<file path="src/rtl/button_sequence_controller.sv">
// Generates an 8-slot random button sequence from a free-running LFSR, then scores player presses against it.
// Wrong presses pulse strike, clear progress and accumulate strikes; reaching MAX_STRIKES detonates.
module button_sequence_controller #(
  parameter logic [15:0] SEED        = 16'hACE1,
  parameter int          MAX_STRIKES = 3
) (
  input  logic       clk,
  input  logic       rst_n,
  input  logic       start,
  input  logic       btn_valid,
  input  logic [2:0] btn_code,
  output logic [3:0] buttons [0:7],
  output logic       busy,
  output logic       solved,
  output logic       exploded,
  output logic       strike,
  output logic [1:0] strikes
);

  typedef enum logic [2:0] {IDLE, GEN, PLAY, DONE, BOOM} state_t;

  localparam logic [15:0] LFSR_INIT    = (SEED == 16'h0000) ? 16'h0001 : SEED;
  localparam logic [1:0]  STRIKE_LIMIT = 2'(MAX_STRIKES);

  state_t      state, state_next;
  logic [15:0] lfsr;
  logic [2:0]  idx;
  logic        lfsr_fb;
  logic        round_start, gen_write, press_hit, press_miss;

  assign lfsr_fb = lfsr[15] ^ lfsr[13] ^ lfsr[12] ^ lfsr[10];

  always_ff @(posedge clk or negedge rst_n) begin
    if (!rst_n) state <= IDLE;
    else        state <= state_next;
  end

  always_comb begin
    state_next  = state;
    round_start = 1'b0;
    gen_write   = 1'b0;
    press_hit   = 1'b0;
    press_miss  = 1'b0;
    busy        = 1'b0;
    solved      = 1'b0;
    exploded    = 1'b0;
    case (state)
      IDLE, DONE, BOOM: begin
        solved   = (state == DONE);
        exploded = (state == BOOM);
        if (start) begin
          round_start = 1'b1;
          state_next  = GEN;
        end
      end
      GEN: begin
        busy = 1'b1;
        // Symbols 6 and 7 do not exist, so those LFSR draws are skipped.
        if (lfsr[2:0] < 3'd6) begin
          gen_write = 1'b1;
          if (idx == 3'd7) state_next = PLAY;
        end
      end
      PLAY: begin
        busy = 1'b1;
        if (btn_valid) begin
          if (btn_code == buttons[idx][2:0]) begin
            press_hit = 1'b1;
            if (idx == 3'd7) state_next = DONE;
          end else begin
            press_miss = 1'b1;
            if (strikes + 2'd1 == STRIKE_LIMIT) state_next = BOOM;
          end
        end
      end
      default: state_next = IDLE;
    endcase
  end

  always_ff @(posedge clk or negedge rst_n) begin
    if (!rst_n) begin
      lfsr    <= LFSR_INIT;
      idx     <= 3'd0;
      strike  <= 1'b0;
      strikes <= 2'd0;
      for (int i = 0; i < 8; i++) buttons[i] <= 4'b0000;
    end else begin
      lfsr   <= {lfsr[14:0], lfsr_fb};
      strike <= press_miss;
      if (round_start) begin
        idx     <= 3'd0;
        strikes <= 2'd0;
        for (int i = 0; i < 8; i++) buttons[i] <= 4'b0000;
      end
      // idx wraps 7 -> 0 on the last write/hit, which is the PLAY/DONE starting index.
      if (gen_write) begin
        buttons[idx] <= {1'b0, lfsr[2:0]};
        idx          <= idx + 3'd1;
      end
      if (press_hit) begin
        buttons[idx][3] <= 1'b1;
        idx             <= idx + 3'd1;
      end
      if (press_miss) begin
        idx <= 3'd0;
        if (strikes != STRIKE_LIMIT) strikes <= strikes + 2'd1;
        for (int i = 0; i < 8; i++) buttons[i][3] <= 1'b0;
      end
    end
  end

endmodule

</file>
<file path="config.mk">
export PLATFORM = asap7
export DESIGN_NAME = button_sequence_controller
export DESIGN_NICKNAME = d
export VERILOG_FILES = /design/src/rtl/button_sequence_controller.sv
export SDC_FILE = /design/constraint.sdc
export NUM_CORES = 1
export LEC_CHECK = 0
export BUFFER_PORTS_ARGS = -buffer_cell BUFx4_ASAP7_75t_R
export CAP_MARGIN = 20
export CORE_ASPECT_RATIO = 1.2
export CORE_MARGIN = 1
export CORE_UTILIZATION = 35
export CORNER = TC
export CTS_BUF_LIST = BUFx2_ASAP7_75t_R
export DETAILED_ROUTE_END_ITERATION = 16
export GPL_TIMING_DRIVEN = 1
export HOLD_SLACK_MARGIN = 5.0
export SYNTH_ARGS = -nofsm -noshare
export SYNTH_HDL_FRONTEND = slang
export SYNTH_SLANG_ARGS = --single-unit
</file>
<file path="constraint.sdc">
# times in ps, capacitances in fF
create_clock -name clk -period 332 [get_ports clk]
set_input_delay 33.2 -clock clk [delete_from_list [all_inputs] [get_ports clk]]
set_output_delay 33.2 -clock clk [all_outputs]
set_load 1 [all_outputs]
</file>
==> flow_summary.toml, run 1 <==
[routing]
vias = 3145
drt_iter0_drc = 84
wl_um = 914
dr_wl_m3_um = 449
dr_wl_m4_um = 81
viasPerCell = 6.19
wl_per_cell_um = 1.80
m2Wirelength_um = 347
postRouteAntennaNets = 0
firstDrtPassIters = 5
drc = 0

[setup_path]
startpoint_type = "flip-flop"
required_ps = 374
crit_type = "flip-flop to flip-flop"
arrival_ps = 391
slowest_delay_ps = 70
crit_path_max_fanout = 6
worstPathCellList = "BUFx3 -> AND2x2 -> AO21x1 -> AO221x1 -> OR3x1 -> OA211x2 -> AOI21x1 -> BUFx6f -> NAND2x2 -> OAI22x1"
crit_path_top_delay_cell = "DFFASRHQNx1"
end_kind = "flip-flop"

[final_layout]
finalInstanceArea_um2 = 54.7
n_antenna_cell = 0
fin_nets = 422
area_delta_synth_final_pct = 29.2
fill_cells = 673
fin_cells = 508
final_layout_size_suffix_gt1_frac = 0.319

[sta]
fin_crit_sh = 1.05
min_period_ps = 349
maxSlewViolCount = 0
fin_skew_ps = 5.65
setup_viol_count_final = 15
layout_setup_ws_ps = -17.0
worst_pin_slew_ps = 154
max_slew_margin = 0.518
fmax_mhz = 2870
hold_viol = 0
rsz0062_at_grt = "yes"

[global_route]
gr-usage-m2 = 0.152
grt_use_total = 0.0685
m3_usage = 0.133
grt_pass1_vias = 2859
grt_max_degree = 58
gr-total-overflow = 0
grt_pass1_wl_um = 1440
m4_usage = 0.0211
busiest_layer = "M2"

[pwr]
total_power_mw = 0.652
powerDensity_mw_per_mm2 = 11900
vdd_drop_max_mv = 4.10
p_leak_nw = 41.9

[synth]
synth.distinct_cells = 33
synth_compound_gate_area_share = 0.201
synth_area_leaders = "DFFASRHQNx1 51%, INVx1 6.2%, OAI22x1 4.5%"
yosys_warnings = 1
synthArstFlopShare = 1.00
synth_top_area_cell = "DFFASRHQNx1"
ys_seq_elements = 57
synth-simple-area-share = 0.184
synth_xor_area_frac = 0.0151
synth_ff_type = "DFFASRHQNx1"
synth_comb_area_leader = "compound AO/OA/AOI/OAI gates"
synth_common_cells = "60 x INVx1, 57 x DFFASRHQNx1, 21 x AND2x2"
syn_area_um2 = 42.4
synth_cells = 291
synth_top_area_frac = 0.510
ys_seq_area_frac = 0.510
yosysMostFrequentCell = "INVx1"
syn_avg_cell_area_um2 = 0.146
synthAdderAreaFrac = 0

[clock_network]
path_clk_slew_ps = 31
clkSinkCount = 57
ctsHtreeMaxLevel = 3
cts_max_path_buffers = 2
numCtsBuffers = 9
cts-root-buf = "BUFx2"
insertion_delay_ps = 62
tritoncts = "built"

[floorplan]
num_rows = 44
fp.dieW_um = 12.0
die_h_um = 14.1
start_util = 0.357
die-area_um2 = 169
core_um2 = 119
ioPinCount = 45

[placed_design]
gp_congestion = 0.568
pre_cts_slack_ps = -18.0
io_buffers = 44
hpwl_um = 681
place_inst = 488
placed_cell_area_um2 = 52.9

[min_path]
hp-class = "input pin to asynchronous set/reset pin"

[status]
violations = "setup timing"
status = "complete, but fails checks"

[flow_run]
cap_violations = 0
## cells by family (layout without fill, tap and decap cells)
kind of cell    Yosys count  after routing
xor+xnor                  4              4
other cells               1             57
simple gates             86             86
compound gates           70             70
buf+inv                  73            146
flops                    57             57
## final timing paths
check	depth (start not counted)	slack [ps]	from	endpoint
worst max-delay path	10	-17	idx[0]	strikes[1]
worst min-delay path	3	19	rst_n	lfsr[12]
worst max register to register	10	-17	idx[0]	strikes[1]
worst min register to register	1	42	lfsr[8]	lfsr[9]
max in group asynchronous	3	236	rst_n	lfsr[0]
min in group clk	3	29	start	strikes[1]
## sequential cells by signal, summed over array words and instances, names as in the netlist
| signal | cells |
|---|---|
| buttons | 32 |
| lfsr | 16 |
| idx | 3 |
| state | 3 |
| strikes | 2 |
| strike | 1 |
## where the power goes
part | switching, mW | total, mW | leakage, nW | internal, mW
combinational | 0.206 | 0.389 | 32.7 | 0.183
sequential | 0.0122 | 0.150 | 8.13 | 0.138
clock | 0.0765 | 0.113 | 1.09 | 0.0360
total | 0.294 | 0.652 | 41.9 | 0.357
## cells in the final DEF (no fill, tap or decap)
cell type,count
AND2x2,19
AND2x4,3
AND3x1,12
AND4x1,4
AO21x1,14
AO221x1,3
AO22x1,1
AO22x2,1
AO31x2,1
AO32x1,6
AOI211x1,2
AOI21x1,3
AOI22x1,1
BUFx2,12
BUFx3,18
BUFx4,44
BUFx6f,5
DFFASRHQNx1,57
INVx1,60
INVx2,3
INVx3,2
INVx4,2
NAND2x1,11
NAND2x2,1
NOR2x1,6
NOR2x2,3
OA211x2,4
OA21x2,5
OA22x2,2
OA33x2,1
OAI21x1,13
OAI22x1,13
OR2x2,4
OR3x1,17
OR4x1,6
TIEHIx1,57
XNOR2x2,3
XOR2x2,1
## area by class of cell
| cell class | count | area, um^2 | share of cell area |
|---|---|---|---|
| tie | 57 | 2.49 | 0.0456 |
| multi-input combinational | 160 | 17.3 | 0.315 |
| clock inverter | 6 | 0.408 | 0.00746 |
| clock buffer | 10 | 0.729 | 0.0133 |
| inverter | 61 | 2.71 | 0.0496 |
| tap | 88 | 2.57 | 0.0469 |
| timing repair buffer | 69 | 6.94 | 0.127 |
| sequential | 57 | 21.6 | 0.395 |
## metal layers
layer  vias to the layer above  part of all wire
M3                         191              0.49
M7                           -                 0
M1                        1158                 -
M5                           2             0.037
M4                          40             0.089
M2                        1754              0.38
M6                           0                 0
## metrics by stage
| step | hold slack, ps | util | setup TNS (ps) |
|---|---|---|---|
| final | 18.9 | 0.461 | -165 |
| after global routing | 19.1 | 0.461 | -304 |
| after CTS | 8.23 | 0.460 | -144 |
| after detailed placement | 47.6 | 0.446 | -148 |
| after global placement | 47.4 | 0.446 | -82.7 |
| after floorplan | 6.53 | - | -48.2 |
## worst max-delay path, delay by kind of cell, from the launching register on
family | cells | cell delay, ps
AND/OR/NAND/NOR | 3 | 61
flip-flops | 1 | 70
AO/OA/AOI/OAI | 5 | 141
buffers and inverters | 2 | 55
## timing repair
action,in CTS,in global routing
hold buffers,1,1
setup endpoints to repair,16,17
gates cloned,0,0
setup buffers,2,0
hold endpoints to repair,49,1
pin swaps,8,2
gates resized for setup,7,0
No activity file was read; power rests on OpenSTA's default activity.
==> run 2: changes to the inputs <==
==> constraint.sdc (replaced) <==
# times in ps, capacitances in fF
create_clock -name clk -period 390 [get_ports clk]
set_input_delay 39 -clock clk [delete_from_list [all_inputs] [get_ports clk]]
set_output_delay 39 -clock clk [all_outputs]
set_load 1 [all_outputs]
==> run 2 against run 1 <==
The run now ends clean; clock power fell by 9.7%; final cell count shrank 3.3%; power decreased by 19%; flip-flop and latch count is the same; first-iteration DRC count rose by 12%; critical path depth decreased by 1; critical endpoint is now buttons[23]; largest power group unchanged.
==> flow_summary.toml, run 2 (synthesized netlist as in run 1, its figures left out) <==
[global_route]
grt_use_total = 0.0671
grt_pass1_wl_um = 1420
grt_pass1_vias = 2817
gr-total-overflow = 0
grt_max_degree = 58

[sta]
hold_viol = 0
maxSlewViolCount = 0
fmax_mhz = 2760
fin_skew_ps = 5.61
worst_pin_slew_ps = 145
rsz0062_at_grt = "no"
fin_crit_sh = 0.929
tns_ps = 0
min_period_ps = 362
setup_viol_count_final = 0
max_slew_margin = 0.546

[clock_network]
ctsHtreeMaxLevel = 3
cts-root-buf = "BUFx2"
clkSinkCount = 57
path_clk_slew_ps = 34
numCtsBuffers = 9
insertion_delay_ps = 64
tritoncts = "built"
cts_max_path_buffers = 2

[routing]
wl_um = 878
postRouteAntennaNets = 0
m2Wirelength_um = 337
firstDrtPassIters = 4
vias = 2990
dr_wl_m3_um = 435
drt_iter0_drc = 94
viasPerCell = 6.09
wl_per_cell_um = 1.79
drc = 0
dr_wl_m4_um = 74

[setup_path]
startpoint_type = "flip-flop"
r2r_start = "idx[0]"
required_ps = 450
crit_path_max_fanout = 17
critPathLaunch = "idx[0]"
end_kind = "flip-flop"
crit_type = "flip-flop to flip-flop"
reg2reg_depth = 9
arrival_ps = 422

[final_layout]
fill_cells = 646
n_antenna_cell = 0
reg_top3 = "buttons: 32 flops, lfsr: 16 flops"
final_common_cell = "INVx1"
largest_reg_flops = 32
area_delta_synth_final_pct = 24.5
final_layout_size_suffix_gt1_frac = 0.280
fin_nets = 405
final_cell_mix = "60 x INVx1, 57 x DFFASRHQNx1, 57 x TIEHIx1, 44 x BUFx4, 21 x AND2x2"
top_register = "buttons"

[floorplan]
die-area_um2 = 169
ioPinCount = 45
num_rows = 44
core_um2 = 119
die_h_um = 14.1
fp.dieW_um = 12.0
start_util = 0.357

[pwr]
total_power_mw = 0.526
vdd_drop_max_mv = 3.91
powerDensity_mw_per_mm2 = 9980
p_leak_nw = 38.2

[placed_design]
io_buffers = 44
hpwl_um = 666
gp_congestion = 0.564

[flow_run]
cap_violations = 0

[min_path]
hp-class = "input pin to asynchronous set/reset pin"

[status]
status = "finished clean"
-- run 2: repair_timing --
action,4_1_cts,5_1_grt
setup buffers,0,0
resized for setup,0,0
hold buffers,1,0
endpoints found under the hold margin,43,0
-- run 2: path summary, 6_finish.rpt --
check,to,slack [ps]
max,buttons[23],28
min,lfsr[14],9
max reg2reg,buttons[23],28
min reg2reg,lfsr[15],41
max in group asynchronous,lfsr[5],308
min in group clk,strikes[1],32
-- run 2: per-stage QoR --
stage | utilization | hold WS [ps] | instances | worst slack (ps) | instance area (um^2)
3_3_place_gp | 0.433 | 47.1 | 474 | 36.9 | 51.4
6_report | 0.444 | 9.28 | 491 | 27.7 | 52.7
5_1_grt | 0.444 | 6.71 | 491 | 12.9 | 52.7
3_5_place_dp | 0.433 | 47.5 | 474 | 36.0 | 51.4
2_1_floorplan | - | 12.3 | 347 | 47.4 | 44.8
4_1_cts | 0.444 | 11.4 | 491 | 29.8 | 52.7
-- run 2: cell type report --
| type | count | area, um^2 | share of cell area |
|---|---|---|---|
| tap | 88 | 2.57 | 0.0487 |
| multi-input combinational | 160 | 17.0 | 0.322 |
| inverter | 61 | 2.70 | 0.0512 |
| sequential | 57 | 21.6 | 0.410 |
| tie | 57 | 2.49 | 0.0473 |
| clock buffer | 9 | 0.656 | 0.0124 |
| clock inverter | 7 | 0.569 | 0.0108 |
| timing repair buffer | 52 | 5.18 | 0.0982 |
-- run 2: power by group --
| group | leakage (nW) | switching, mW | internal (mW) | total [mW] |
|---|---|---|---|---|
| Combinational | 28.9 | 0.161 | 0.132 | 0.293 |
| Clock | 1.25 | 0.0708 | 0.0310 | 0.102 |
| Sequential | 8.13 | 0.0139 | 0.117 | 0.131 |
-- run 2: routing by layer --
metal,vias up,global-route usage,part of all wire
M7,-,0,0
M6,0,0,0
M5,0,0.0274,0.034
M4,33,0.0209,0.084
M3,169,0.132,0.50
M2,1664,0.148,0.38
M1,1124,-,-
-- run 2: worst max-delay path: stages, from the launching register on --
cell         delay (ps)
DFFASRHQNx1          59
BUFx3                34
INVx3                26
AO21x1               28
AO221x1              35
OR3x1                30
OA211x2              44
AOI21x1              40
NOR2x2               23
AO32x1               35
==> run 3: changes to the inputs <==
--- a/config.mk
+++ b/config.mk
@@ -14,7 +14,7 @@
 export CTS_BUF_LIST = BUFx2_ASAP7_75t_R
 export DETAILED_ROUTE_END_ITERATION = 16
 export GPL_TIMING_DRIVEN = 1
-export HOLD_SLACK_MARGIN = 5.0
+export HOLD_SLACK_MARGIN = 10.0
 export SYNTH_ARGS = -nofsm -noshare
 export SYNTH_HDL_FRONTEND = slang
 export SYNTH_SLANG_ARGS = --single-unit
==> run 3 against run 2 <==
Core utilization rose by 0.061 points; final cell count rose by 0.20%; highest routed layer unchanged; flip-flop and latch count did not move; setup slack improved by 0.90 ps.
==> flow_summary.toml, run 3 (synthesized netlist as in run 1, its figures left out) <==
[placed_design]
io_buffers = 44
hpwl_um = 666
gp_congestion = 0.564

[setup_path]
required_ps = 450
arrival_ps = 421
slowest_delay_ps = 59
worstSetupPathDepth = 9
crit_path_top_delay_cell = "DFFASRHQNx1"
crit_path_max_fanout = 17
reg2reg_depth = 9
end_kind = "flip-flop"
crit_type = "flip-flop to flip-flop"
r2r-end = "buttons[23]"
startpoint_type = "flip-flop"
critical_path.top_delay_family = "compound AO/OA/AOI/OAI gates"
worstPathCellList = "BUFx3 -> INVx3 -> AO21x1 -> AO221x1 -> OR3x1 -> OA211x2 -> AOI21x1 -> NOR2x2 -> AO32x1"
rrSetupSlack_ps = 29
path_buf_inv = 2
crit_end = "buttons[23]"
r2r_start = "idx[0]"
critPathLaunch = "idx[0]"

[clock_network]
cts_max_path_buffers = 2
path_clk_slew_ps = 34
insertion_delay_ps = 64
ctsHtreeMaxLevel = 3
clkSinkCount = 57
numCtsBuffers = 9
tritoncts = "built"
cts-root-buf = "BUFx2"

[pwr]
powerDensity_mw_per_mm2 = 9980
vdd_drop_max_mv = 3.91
p_leak_nw = 38.3

[floorplan]
num_rows = 44
ioPinCount = 45
start_util = 0.357
fp.dieW_um = 12.0
die-area_um2 = 169
core_um2 = 119
die_h_um = 14.1

[flow_run]
cap_violations = 0

[sta]
worst_pin_slew_ps = 146
max_slew_margin = 0.544
tns_ps = 0
rsz0062_at_grt = "no"
min_period_ps = 361
setup_viol_count_final = 0
maxSlewViolCount = 0
fin_crit_sh = 0.927
hold_viol = 0
fin_skew_ps = 5.55
fmax_mhz = 2770

[routing]
wl_um = 876
firstDrtPassIters = 4
drt_iter0_drc = 102
viasPerCell = 6.09
postRouteAntennaNets = 0
vias = 2994
wl_per_cell_um = 1.78
drc = 0

[final_layout]
fin_nets = 406
final_layout_size_suffix_gt1_frac = 0.282
final_cell_mix = "60 x INVx1, 57 x DFFASRHQNx1, 57 x TIEHIx1, 44 x BUFx4, 21 x AND2x2"
n_antenna_cell = 0
finalCoreUtilization = 0.445
largest_reg_flops = 32
area_delta_synth_final_pct = 24.6
top_register = "buttons"
final_common_cell = "INVx1"
reg_top3 = "buttons: 32 flops, lfsr: 16 flops"

[status]
status = "finished clean"

[global_route]
grt_pass1_wl_um = 1420
gr-total-overflow = 0
grt_max_degree = 58
grt_pass1_vias = 2817
grt_use_total = 0.0671

[min_path]
hp-class = "input pin to asynchronous set/reset pin"
run 3: final cells by class:
type                            instances  area (um^2)
Clock buffer                            9        0.656
Clock inverter                          7        0.569
Fill cell                             648         65.9
Inverter                               61         2.70
Multi-Input combinational cell        160         17.0
Sequential cell                        57         21.6
Tap cell                               88         2.57
Tie cell                               57         2.49
Timing Repair Buffer                   53         5.25
run 3: worst min-delay path by stage:
stage / from / slack, ps / endpoint / cells after the start
finish: rst_n / 25 / lfsr[14] / 3
global route: rst_n / 22 / lfsr[14] / 3
CTS: rst_n / 11 / lfsr[14] / 2
detailed placement: lfsr[8] / 47 / lfsr[9] / 1
global placement: lfsr[14] / 47 / lfsr[15] / 1
floorplan: rst_n / 12 / lfsr[0] / 0
run 3: metal layers:
metal / GRT usage / routed length [um] / vias to the layer above
M1: - / - / 1126
M2: 0.148 / 339 / 1664
M3: 0.132 / 435 / 173
M4: 0.0209 / 71 / 31
M5: 0.0274 / 30 / 0
M6: 0 / 0 / 0
M7: 0 / 0 / -
run 3: per-stage QoR:
step,cells,power [mW],worst slack (ps),area (um^2),hold WS (ps)
2_1_floorplan,347,0.387,47.4,44.8,12.3
3_3_place_gp,474,0.427,36.9,51.4,47.1
3_5_place_dp,474,0.427,36.0,51.4,47.5
4_1_cts,491,0.528,29.8,52.7,11.4
5_1_grt,492,0.550,12.9,52.8,22.2
6_report,492,0.527,28.6,52.8,24.9
run 3: power by group:
part,leakage [nW],internal [mW],total [mW],switching [mW]
clock,1.25,0.0310,0.102,0.0710
combinational,28.9,0.132,0.294,0.161
sequential,8.13,0.117,0.131,0.0138
total,38.3,0.281,0.527,0.246
run 3: worst min-delay path, stage by stage:
cell	delay, ps
BUFx2	13
BUFx2	15
BUFx4	62
run 3: timing repair:
action / 4_1_cts / 5_1_grt
gates resized for setup: 0 / 0
hold buffers: 1 / 1
setup buffers: 0 / 0
hold endpoints to repair: 49 / 1
